File: src/rtl/branch_resolve_unit.sv
// Execute-stage branch resolution: computes the real next PC, issues a registered
// redirect on mispredict, produces the JAL/JALR link value and flags misaligned targets.
module branch_resolve_unit #(
  parameter int XLEN      = 32,
  parameter int CNT_WIDTH = 32
) (
  input  logic                 i_clk,
  input  logic                 i_rst,
  input  logic                 i_valid,
  output logic                 o_ready,
  input  logic [1:0]           i_op,
  input  logic                 i_cond,
  input  logic                 i_pred_taken,
  input  logic [XLEN-1:0]      i_pc,
  input  logic [XLEN-1:0]      i_imm,
  input  logic [XLEN-1:0]      i_rs1,
  output logic                 o_link_valid,
  output logic [XLEN-1:0]      o_link,
  output logic                 o_redirect_valid,
  input  logic                 i_redirect_ready,
  output logic [XLEN-1:0]      o_redirect_pc,
  output logic                 o_flush,
  output logic                 o_misaligned,
  output logic [XLEN-1:0]      o_bad_addr,
  output logic [CNT_WIDTH-1:0] o_mispredict_count
);

  typedef enum logic {IDLE, REDIRECT} state_t;

  localparam logic [1:0] OP_NONE = 2'b00;
  localparam logic [1:0] OP_BR   = 2'b01;
  localparam logic [1:0] OP_JAL  = 2'b10;
  localparam logic [1:0] OP_JALR = 2'b11;

  localparam logic [XLEN-1:0]      PC_STEP = XLEN'(4);
  localparam logic [CNT_WIDTH-1:0] CNT_ONE = CNT_WIDTH'(1);

  state_t state;

  logic            accept_p0;
  logic            taken_p0;
  logic            is_jump_p0;
  logic            misaligned_p0;
  logic            mispredict_p0;
  logic [XLEN-1:0] seq_pc_p0;
  logic [XLEN-1:0] br_tgt_p0;
  logic [XLEN-1:0] target_p0;
  logic [XLEN-1:0] actual_p0;
  logic [XLEN-1:0] pred_p0;

  // JALR clears bit 0 of the base+offset sum; everything else is pc-relative.
  function automatic logic [XLEN-1:0] jump_target(input logic [1:0]      op,
                                                  input logic [XLEN-1:0] pc,
                                                  input logic [XLEN-1:0] rs1,
                                                  input logic [XLEN-1:0] imm);
    logic [XLEN-1:0] sum;
    if (op == OP_JALR) begin
      sum = rs1 + imm;
      return {sum[XLEN-1:1], 1'b0};
    end
    return pc + imm;
  endfunction

  // Stage p0: combinational resolution of the instruction presented this cycle
  always_comb begin
    accept_p0  = i_valid && o_ready;
    seq_pc_p0  = i_pc + PC_STEP;
    br_tgt_p0  = i_pc + i_imm;
    target_p0  = jump_target(i_op, i_pc, i_rs1, i_imm);
    is_jump_p0 = i_op[1];

    case (i_op)
      OP_BR:   taken_p0 = i_cond;
      OP_JAL,
      OP_JALR: taken_p0 = 1'b1;
      default: taken_p0 = 1'b0;
    endcase

    actual_p0 = taken_p0 ? target_p0 : seq_pc_p0;

    // Decode already steers JAL to its target; JALR and non-branches fall through.
    case (i_op)
      OP_BR:   pred_p0 = i_pred_taken ? br_tgt_p0 : seq_pc_p0;
      OP_JAL:  pred_p0 = target_p0;
      default: pred_p0 = seq_pc_p0;
    endcase

    misaligned_p0 = taken_p0 && (target_p0[1:0] != 2'b00);
    mispredict_p0 = !misaligned_p0 && (actual_p0 != pred_p0);
  end

  // Stage p1: registered outputs and redirect handshake state
  always_ff @(posedge i_clk) begin
    if (i_rst) begin
      state              <= IDLE;
      o_ready            <= 1'b1;
      o_redirect_valid   <= 1'b0;
      o_redirect_pc      <= '0;
      o_flush            <= 1'b0;
      o_misaligned       <= 1'b0;
      o_bad_addr         <= '0;
      o_link_valid       <= 1'b0;
      o_link             <= '0;
      o_mispredict_count <= '0;
    end else begin
      o_flush      <= 1'b0;
      o_misaligned <= 1'b0;
      o_link_valid <= 1'b0;

      case (state)
        IDLE: begin
          if (accept_p0) begin
            if (is_jump_p0) begin
              o_link_valid <= 1'b1;
              o_link       <= seq_pc_p0;
            end
            if (misaligned_p0) begin
              o_misaligned <= 1'b1;
              o_bad_addr   <= target_p0;
              o_flush      <= 1'b1;
            end else if (mispredict_p0) begin
              state              <= REDIRECT;
              o_ready            <= 1'b0;
              o_redirect_valid   <= 1'b1;
              o_redirect_pc      <= actual_p0;
              o_flush            <= 1'b1;
              o_mispredict_count <= o_mispredict_count + CNT_ONE;
            end
          end
        end
        REDIRECT: begin
          if (i_redirect_ready) begin
            state            <= IDLE;
            o_ready          <= 1'b1;
            o_redirect_valid <= 1'b0;
          end
        end
        default: begin
          state            <= IDLE;
          o_ready          <= 1'b1;
          o_redirect_valid <= 1'b0;
        end
      endcase
    end
  end

endmodule

File: config.mk
export PLATFORM = asap7
export DESIGN_NAME = branch_resolve_unit
export DESIGN_NICKNAME = d
export VERILOG_FILES = /design/src/rtl/branch_resolve_unit.sv
export SDC_FILE = /design/constraint.sdc
export NUM_CORES = 1
export LEC_CHECK = 0
export ABC_AREA = 1
export BUFFER_PORTS_ARGS = -buffer_cell BUFx2_ASAP7_75t_R
export CORE_MARGIN = 0.5
export CORE_UTILIZATION = 32
export CORNER = TC
export DETAILED_ROUTE_END_ITERATION = 8
export PLACE_DENSITY = 0.51
export SLEW_MARGIN = 20
export SYNTH_ARGS = -nofsm -noshare
export SYNTH_HDL_FRONTEND = slang
export SYNTH_SLANG_ARGS = --single-unit
File: constraint.sdc
# times in ps, capacitances in fF
create_clock -name i_clk -period 585 [get_ports i_clk]
set_input_delay 87.75 -clock i_clk [delete_from_list [all_inputs] [get_ports i_clk]]
set_output_delay 87.75 -clock i_clk [all_outputs]
set_load 2 [all_outputs]
==> flow_metrics.env, run 1 <==
export IMPL_die_height_um=30.00
export IMPL_core_area_um2=836.2
export IMPL_critPathMaxFanout=16
export IMPL_cts_root_buf="BUFx8"
export IMPL_vias=21280
export IMPL_arrival_ps=591
export IMPL_hpwlAfterDp_um=6728
export IMPL_clk_pin_slew_worst_paths_ps=14
export IMPL_grt_pass1_vias=19430
export IMPL_rsz0062_at_grt="false"
export IMPL_design_area_um2=311.0
export IMPL_max_cap_viol_count=0
export IMPL_hp_start="i_redirect_ready"
export IMPL_setup_viol=0
export IMPL_numCtsBuffers=17
export IMPL_track_usage_pct=10.11
export IMPL_die_w_um=30.00
export IMPL_fmax_mhz=1856
export IMPL_drive_above_1_share_pct=30.45
export IMPL_pwr_share_clk_pct=27.5
export IMPL_cts_tree="built"
export IMPL_finalHoldViolations=0
export IMPL_clk_latency_ps=80
export IMPL_diodes=0
export IMPL_drc=0
export IMPL_setup_tns_ps=0
export IMPL_initial_core_util_pct=32.19
export IMPL_switching_power_mw=0.5611
export IMPL_drt_total_wl_um=7545
export IMPL_drv_slew=0
export IMPL_utilization_pct=37.19
export IMPL_htree_levels=4
export IMPL_status="finished, final reports clean"
export IMPL_ys_seq_area_share_pct=14.52
export IMPL_cp_required_ps=637
export IMPL_route_detailed_wl_per_inst_um=2.448
export IMPL_p_seq_share_pct=23.6
export IMPL_drtIter0Drc=218
export IMPL_netlist_area_um2=269.1
export IMPL_power_total_mw=1.348
export IMPL_rows=107
export IMPL_syn_nets=2571
export IMPL_whs_path_depth=3
export IMPL_synth_cell_type_count=42
export IMPL_power_frac_comb_pct=48.9
export IMPL_hold_buffers=0
export IMPL_drtPass1Iterations=4
export IMPL_io_pins=237
export IMPL_reg2reg_depth=15
export IMPL_holdWs_ps=41.56
export IMPL_cp_start_kind="input pin"
export IMPL_finalCritPeriodShare_pct=92.10
export IMPL_port_buffers=236
export IMPL_crit_path_start="i_imm[6]"
export IMPL_path_class="input pin to register"
export IMPL_internal_power_mw=0.7863
export IMPL_nets=2907
export IMPL_postPlaceCellArea_um2=301.7
export IMPL_grt_start_max_net_pins=62
export IMPL_overflow=0
export IMPL_cts_sinks=134
export IMPL_yosysWarnings=1
export IMPL_vias_per_cell=6.904
export IMPL_cp_end_kind="register"
export IMPL_syn2layout_area_growth_pct=15.55
export IMPL_cts_resized=0
export IMPL_min_period_ps=538.8
export IMPL_vdd_drop_max_mv=3.118
export IMPL_ant_nets=0
export IMPL_timing_max_slew_rel_slack_pct=46.74
export IMPL_gp_congestion=0.6257
export IMPL_nFillCells=4345
export IMPL_p_leak_nw=253.4
export IMPL_cts_buffer_depth=2
export IMPL_syn_avg_cell_area_um2=0.1092
export IMPL_switching_share_pct=41.64
export IMPL_syn_inst=2465
export IMPL_skew_ps=7.616
export IMPL_synth_seq_cells=134
export IMPL_grt_pass1_wl_um=11160
export IMPL_hold_path_class="input pin to register"
export IMPL_tightest_slew_ps=170.4
export IMPL_crit_reg2reg_launch="o_mispredict_count[0]"
export IMPL_power_density_nw_per_um2=4333
export IMPL_cts_setup_buffers=0
export IMPL_die_area_um2=900.1
==> worst max-delay path: stages <==
cell	delay [ps]
BUFx2	30
XOR2x2	41
NAND2x1	27
NOR2x1	27
NAND2x1	19
INVx1	12
NAND2x1	25
AOI21x1	30
NOR2x2	19
NOR2x1	13
OAI21x1	20
AOI21x1	23
OAI21x1	21
NAND2x1	12
NAND2x1	13
NOR2x1	18
NAND2x2	18
NOR2x2	15
AOI21x1	23
BUFx3	48
NAND2x1	18
AOI21x1	15
==> final timing paths <==
kind,slack (ps),end
worst max-delay path,46,o_mispredict_count[18]
worst min-delay path,42,state
worst max register to register,106,o_mispredict_count[31]
worst min register to register,53,o_ready
==> power groups by stage <==
| stage | clock network, mW | logic (mW) | registers [mW] |
|---|---|---|---|
| floorplan | 0 | 0.516 | 0.324 |
| global placement | 0 | 0.656 | 0.326 |
| detailed placement | 0 | 0.660 | 0.326 |
| CTS | 0.376 | 0.661 | 0.318 |
| global route | 0.385 | 0.692 | 0.319 |
| finish | 0.371 | 0.659 | 0.318 |
==> registers in the layout (all words and copies together) (netlist names) <==
register and cells:
o_redirect_valid 1, o_link 32, state 1, o_redirect_pc 32
o_mispredict_count 32, o_ready 1, o_link_valid 1, o_flush 1
o_bad_addr 32, o_misaligned 1
==> cell families after synthesis <==
group / share of synthesized area, %
AO/OA/AOI/OAI: 32.61
XOR/XNOR: 11.81
adder cells (fa/ha/maj): 0.2979
buffers and inverters: 10.45
flip-flops: 14.52
AND/OR/NAND/NOR: 30.31
==> through the flow <==
step	setup WS [ps]	std cells
2_1_floorplan	24.66	2465
6_report	46.23	3082
4_1_cts	54.40	3080
5_1_grt	28.19	3082
3_5_place_dp	-18.00	3048
3_3_place_gp	-17.16	3048
==> cells in the mapped netlist (all sizes together) <==
master  number  area share (%)
OR3         18            0.59
OAI22        5            0.27
OA211        1           0.043
OA21        79             3.0
AO32         1           0.043
AND5         2           0.087
AO31         3            0.26
OR5          1           0.043
NOR2       288             9.6
MAJ          3            0.15
AO22         3            0.15
NAND2      374              12
AOI211       8            0.52
XOR2       135             8.0
DFFHQN     134              15
AOI22        4            0.22
INV        370             6.1
FA           2            0.15
OAI21      259              11
NAND3       31             1.8
NOR3        32             2.0
AND3        42             1.4
AND2        64             2.1
OR2          4            0.13
AOI21      341              15
BUF        127             4.4
XNOR2       63             3.8
AND4         6            0.23
AO21        65             2.1
==> layout make-up <==
| type | count | area, µm² | area share, % |
|---|---|---|---|
| Clock inverter | 15 | 3.703 | 1.191 |
| Sequential cell | 134 | 39.07 | 12.56 |
| Timing Repair Buffer | 444 | 36.81 | 11.84 |
| Multi-Input combinational cell | 1834 | 201.9 | 64.93 |
| Tap cell | 268 | 7.815 | 2.513 |
| Inverter | 370 | 16.34 | 5.255 |
| Clock buffer | 17 | 5.307 | 1.706 |
==> placed cells by master, fill, tap and decap left out, types with 2 or more instances in the layout <==
cell type / count
AND2x2: 63
NOR3x1: 31
NAND2x2: 11
CKINVDCx5p33: 4
INVx6: 3
OA21x2: 79
AO21x1: 65
OR3x1: 18
BUFx16f: 16
BUFx3: 190
OAI21x1: 259
AOI21x1: 341
OAI22x1: 5
NAND2x1: 363
FAx1: 2
XNOR2x1: 2
XNOR2x2: 61
INVx5: 2
AOI211x1: 8
DFFHQNx1: 134
INVx3: 2
NAND3x1: 31
BUFx2: 235
BUFx6f: 14
OR2x2: 4
AO31x2: 3
INVx1: 361
NOR2x1: 278
XOR2x2: 135
MAJx2: 3
AND4x1: 6
AND3x1: 42
AOI22x1: 4
AND5x1: 2
BUFx10: 5
CKINVDCx6p67: 4
AO22x1: 3
NOR2x2: 10
INVx2: 7
==> routing by layer <==
layer / wire (µm) / global-route usage, % / part of all wire, % / vias to the layer above
M1: - / - / - / 8516
M5: 258 / 2.393 / 3.4 / 0
M2: 3241 / 25.17 / 43 / 11670
M3: 3476 / 19.60 / 46 / 946
M6: 0 / 0 / 0 / 0
M7: 0 / 0 / 0 / -
M4: 568 / 1.968 / 7.5 / 152
(Power assumes the default switching activity.)
==> run 2: changes to the inputs <==
--- a/config.mk
+++ b/config.mk
@@ -10,6 +10,7 @@
 export CORE_MARGIN = 0.5
 export CORE_UTILIZATION = 32
 export CORNER = TC
+export CTS_BUF_LIST = BUFx2_ASAP7_75t_R BUFx4_ASAP7_75t_R BUFx8_ASAP7_75t_R
 export DETAILED_ROUTE_END_ITERATION = 8
 export PLACE_DENSITY = 0.51
 export SLEW_MARGIN = 20
==> run 2 against run 1 <==
Against the previous run: critical endpoint unchanged; largest power group unchanged; die area stayed put; register-to-register slack better by 2 ps; hold slack better by 12 ps.
==> flow_metrics.env, run 2 (synthesized netlist as in run 1, its figures left out) <==
export IMPL_p_leak_nw=249.0
export IMPL_grt_start_max_net_pins=62
export IMPL_fin_ws_ps=41.44
export IMPL_critPathMaxFanout=16
export IMPL_place_ws_ps=-18.00
export IMPL_cts_tree="built"
export IMPL_die_area_um2=900.1
export IMPL_cp_end_kind="register"
export IMPL_power_density_nw_per_um2=3988
export IMPL_crit_reg2reg_launch="o_mispredict_count[0]"
export IMPL_die_w_um=30.00
export IMPL_arrival_ps=588
export IMPL_cpPeakStageDelay_ps=49
export IMPL_design_area_um2=308.7
export IMPL_cts_buffer_depth=2
export IMPL_rows=107
export IMPL_nets=2907
export IMPL_drt_total_wl_um=7550
export IMPL_path_class="input pin to register"
export IMPL_syn2layout_area_growth_pct=14.69
export IMPL_tightest_slew_ps=174.6
export IMPL_cts_setup_buffers=0
export IMPL_skew_ps=4.625
export IMPL_vias=21190
export IMPL_cp_common_cell="NAND2x1"
export IMPL_vias_per_cell=6.876
export IMPL_hp_start="o_ready"
export IMPL_hpwlAfterDp_um=6728
export IMPL_rrSetupSlack_ps=108
export IMPL_finalCritPeriodShare_pct=92.92
export IMPL_port_buffers=236
export IMPL_overflow=0
export IMPL_status="finished, final reports clean"
export IMPL_reg2reg_depth=15
export IMPL_cp_slowest_cell="BUFx3"
export IMPL_grt_pass1_wl_um=11160
export IMPL_whs_path_depth=1
export IMPL_setup_tns_ps=0
export IMPL_placedCellCount=3048
export IMPL_clk_latency_ps=65
export IMPL_cp_start_kind="input pin"
export IMPL_holdWs_ps=53.39
export IMPL_core_area_um2=836.2
export IMPL_mostFrequentLayoutCell="NAND2x1"
export IMPL_gp_congestion=0.6257
export IMPL_die_height_um=30.00
export IMPL_power_total_mw=1.231
export IMPL_fmax_mhz=1840
export IMPL_utilization_pct=36.91
export IMPL_ant_nets=0
export IMPL_drtPass1Iterations=4
export IMPL_io_pins=237
export IMPL_clk_pin_slew_worst_paths_ps=19
export IMPL_crit_chain="BUFx2 > XOR2x2 > NAND2x1 > NOR2x1 > NAND2x1 > INVx1 > NAND2x1 > AOI21x1 > NOR2x2 > NOR2x1 > OAI21x1 > AOI21x1 > OAI21x1 > NAND2x1 > NAND2x1 > NOR2x1 > NAND2x2 > NOR2x2 > AOI21x1 > BUFx3 > NAND2x1 > AOI21x1"
export IMPL_grt_pass1_vias=19430
export IMPL_fin_cells=3082
export IMPL_drive_above_1_share_pct=30.45
export IMPL_htree_levels=4
export IMPL_drc=0
export IMPL_cts_resized=0
export IMPL_track_usage_pct=10.11
export IMPL_rsz0062_at_grt="false"
export IMPL_cp_required_ps=630
export IMPL_setup_viol=0
export IMPL_diodes=0
export IMPL_timing_max_slew_rel_slack_pct=45.43
export IMPL_postPlaceCellArea_um2=301.7
export IMPL_finalHoldViolations=0
export IMPL_numCtsBuffers=17
export IMPL_hold_buffers=0
export IMPL_max_cap_viol_count=0
export IMPL_most_common_layout_cells="363 x NAND2x1, 361 x INVx1, 341 x AOI21x1, 278 x NOR2x1, 259 x OAI21x1"
export IMPL_drv_slew=0
export IMPL_hold_path_class="register to register"
export IMPL_vdd_drop_max_mv=2.017
export IMPL_cts_root_buf="BUFx8"
export IMPL_min_period_ps=543.6
export IMPL_drtIter0Drc=243
export IMPL_route_detailed_wl_per_inst_um=2.450
export IMPL_initial_core_util_pct=32.19
export IMPL_crit_path_start="i_imm[6]"
export IMPL_cts_sinks=134
==> run 2: changes by cell type in the layout (fill, tap and decap cells not counted) <==
cell,before,now
BUFx16f,16,0
BUFx8,1,17
==> run 2: layer usage <==
layer / vias to the layer above / wire length (µm) / global-route usage [%]
M1: 8516 / - / -
M2: 11580 / 3241 / 25.12
M3: 948 / 3493 / 19.67
M4: 152 / 565 / 2.015
M5: 0 / 250 / 2.304
M6: 0 / 0 / 0
M7: - / 0 / 0
==> run 2: report_power, final <==
| group | switching [mW] | internal (mW) | leakage [nW] | total (mW) |
|---|---|---|---|---|
| clock | 0.138 | 0.119 | 6.46 | 0.257 |
| combinational | 0.394 | 0.264 | 213 | 0.659 |
| sequential | 0.00889 | 0.306 | 29.8 | 0.315 |
| total | 0.541 | 0.689 | 249 | 1.23 |
==> run 2: critical path: cells and delay by family <==
family,cells,cell delay [ps]
buf+inv,3,92
xor+xnor,1,41
compound gates,6,133
simple gates,12,223
==> run 2: final cells by class <==
| cell class | instances | area [µm²] |
|---|---|---|
| Clock buffer | 17 | 2.974 |
| Inverter | 370 | 16.34 |
| Sequential cell | 134 | 39.07 |
| Timing Repair Buffer | 444 | 36.81 |
| Fill cell | 4358 | 527.5 |
| Clock inverter | 15 | 3.703 |
| Tap cell | 268 | 7.815 |
| Multi-Input combinational cell | 1834 | 201.9 |
==> run 2: final timing paths <==
check	endpoint
setup / recovery	o_mispredict_count[18]
hold / removal	o_ready
setup reg to reg	o_mispredict_count[29]
hold reg to reg	o_ready
==> run 3: changes to the inputs <==
--- a/config.mk
+++ b/config.mk
@@ -12,8 +12,9 @@
 export CORNER = TC
 export CTS_BUF_LIST = BUFx2_ASAP7_75t_R BUFx4_ASAP7_75t_R BUFx8_ASAP7_75t_R
 export DETAILED_ROUTE_END_ITERATION = 8
-export PLACE_DENSITY = 0.51
+export PLACE_DENSITY_LB_ADDON = 0.15
 export SLEW_MARGIN = 20
 export SYNTH_ARGS = -nofsm -noshare
 export SYNTH_HDL_FRONTEND = slang
 export SYNTH_SLANG_ARGS = --single-unit
+export TNS_END_PERCENT = 30
==> run 3 against run 2 <==
Against the previous run: first-iteration DRC count shrank 18%; non-clock buffer count is 96 higher; maximum frequency shrank 1.8%; hold slack worse by 0.15 ps; via count is 1.4% higher; critical endpoint is now o_mispredict_count[1].
==> flow_metrics.env, run 3 (synthesized netlist as in run 1, its figures left out) <==
export IMPL_status="finished, final reports clean"
export IMPL_grt_pass1_wl_um=11360
export IMPL_p_leak_nw=262.7
export IMPL_fmax_mhz=1807
export IMPL_max_cap_viol_count=0
export IMPL_cts_resized=0
export IMPL_hold_buffers=0
export IMPL_die_area_um2=900.1
export IMPL_ant_nets=0
export IMPL_finalHoldViolations=0
export IMPL_die_w_um=30.00
export IMPL_cp_end_kind="register"
export IMPL_route_detailed_wl_per_inst_um=2.426
export IMPL_nFillCells=4443
export IMPL_rrSetupSlack_ps=108
export IMPL_overflow=0
export IMPL_clk_latency_ps=65
export IMPL_clk_pin_slew_worst_paths_ps=17
export IMPL_critPathMaxFanout=27
export IMPL_drtIter0Drc=199
export IMPL_rows=107
export IMPL_cts_buffer_depth=2
export IMPL_reg2reg_depth=15
export IMPL_cp_start_kind="input pin"
export IMPL_tightest_slew_ps=255.7
export IMPL_min_period_ps=553.4
export IMPL_io_pins=237
export IMPL_grt_start_max_net_pins=92
export IMPL_htree_levels=4
export IMPL_hold_path_class="register to register"
export IMPL_postPlaceCellArea_um2=311.2
export IMPL_mostFrequentLayoutCell="NAND2x1"
export IMPL_drt_total_wl_um=7708
export IMPL_wl_m2_um=3360
export IMPL_drive_above_1_share_pct=32.73
export IMPL_skew_ps=4.406
export IMPL_track_usage_pct=10.33
export IMPL_design_area_um2=315.9
export IMPL_cts_tree="built"
export IMPL_cts_sinks=134
export IMPL_vdd_drop_max_mv=1.812
export IMPL_cp_required_ps=628
export IMPL_utilization_pct=37.78
export IMPL_vias_per_cell=6.767
export IMPL_timing_max_slew_rel_slack_pct=20.09
export IMPL_power_density_nw_per_um2=3903
export IMPL_initial_core_util_pct=32.19
export IMPL_nets=3003
export IMPL_drc=0
export IMPL_hpwlAfterDp_um=6869
export IMPL_die_height_um=30.00
export IMPL_path_class="input pin to register"
export IMPL_setup_viol=0
export IMPL_drtPass1Iterations=5
export IMPL_drv_slew=0
export IMPL_dr_wl_m4_um=430
export IMPL_regArea_um2=39.07
export IMPL_vias=21500
export IMPL_holdWs_ps=53.24
export IMPL_setup_tns_ps=0
export IMPL_cts_root_buf="BUFx8"
export IMPL_cts_setup_buffers=0
export IMPL_route_m3_wl_um=3747
export IMPL_finalCritPeriodShare_pct=94.60
export IMPL_rsz0062_at_grt="false"
export IMPL_multi_input_area_um2=201.9
export IMPL_most_common_layout_cells="363 x NAND2x1, 361 x INVx1, 341 x AOI21x1, 278 x NOR2x1, 278 x BUFx3"
export IMPL_diodes=0
export IMPL_grt_pass1_vias=19770
export IMPL_core_area_um2=836.2
export IMPL_whs_path_depth=1
export IMPL_numCtsBuffers=17
export IMPL_syn2layout_area_growth_pct=17.37
export IMPL_gp_congestion=0.5953
export IMPL_arrival_ps=597
export IMPL_port_buffers=236
run 3: path summary, 6_finish.rpt:
kind	to	start
setup / recovery	o_mispredict_count[1]	i_imm[0]
hold / removal	o_ready	o_ready
setup reg to reg	o_mispredict_count[31]	o_mispredict_count[0]
hold reg to reg	o_ready	o_ready
run 3: layout make-up:
cell class,count,area share (%)
Clock buffer,18,0.9646
Clock inverter,13,0.5215
Inverter,370,5.174
Multi-Input combinational cell,1834,63.93
Sequential cell,134,12.37
Tap cell,268,2.474
Timing Repair Buffer,540,14.57
run 3: per-stage QoR:
| step | cells | setup WS [ps] | total power [mW] |
|---|---|---|---|
| after floorplan | 2465 | 24.66 | 0.8402 |
| after global placement | 3146 | -22.56 | 1.010 |
| after detailed placement | 3146 | -23.64 | 1.014 |
| after CTS | 3177 | 37.77 | 1.239 |
| after global routing | 3177 | 9.112 | 1.279 |
| final | 3177 | 31.59 | 1.233 |
run 3: worst max-delay path, stage by stage:
cell and delay, ps:
BUFx2 20, NAND2x1 14, INVx1 13, FAx1 27, INVx1 27, NAND3x1 30, AOI21x1 26, BUFx6f 25
NAND2x2 15, AOI21x1 15, NOR3x1 26, OAI21x1 15, NAND2x1 23, AOI21x1 18, XNOR2x1 29, NAND2x1 16
NOR2x1 18, NAND2x2 20, NOR2x2 14, AOI21x1 27, BUFx10 39, NAND2x1 17, AOI21x1 14
run 3: layer usage:
metal	part of all wire [%]	GRT usage [%]	up-vias
M7	0	0	-
M6	0	0	0
M5	2.2	1.830	0
M4	5.6	1.329	121
M3	49	21.10	791
M2	44	25.59	11880
M1	-	-	8707
run 3: power by group:
| part | internal [mW] | switching [mW] |
|---|---|---|
| clock | 0.112 | 0.120 |
| combinational | 0.285 | 0.400 |
| sequential | 0.307 | 0.00923 |
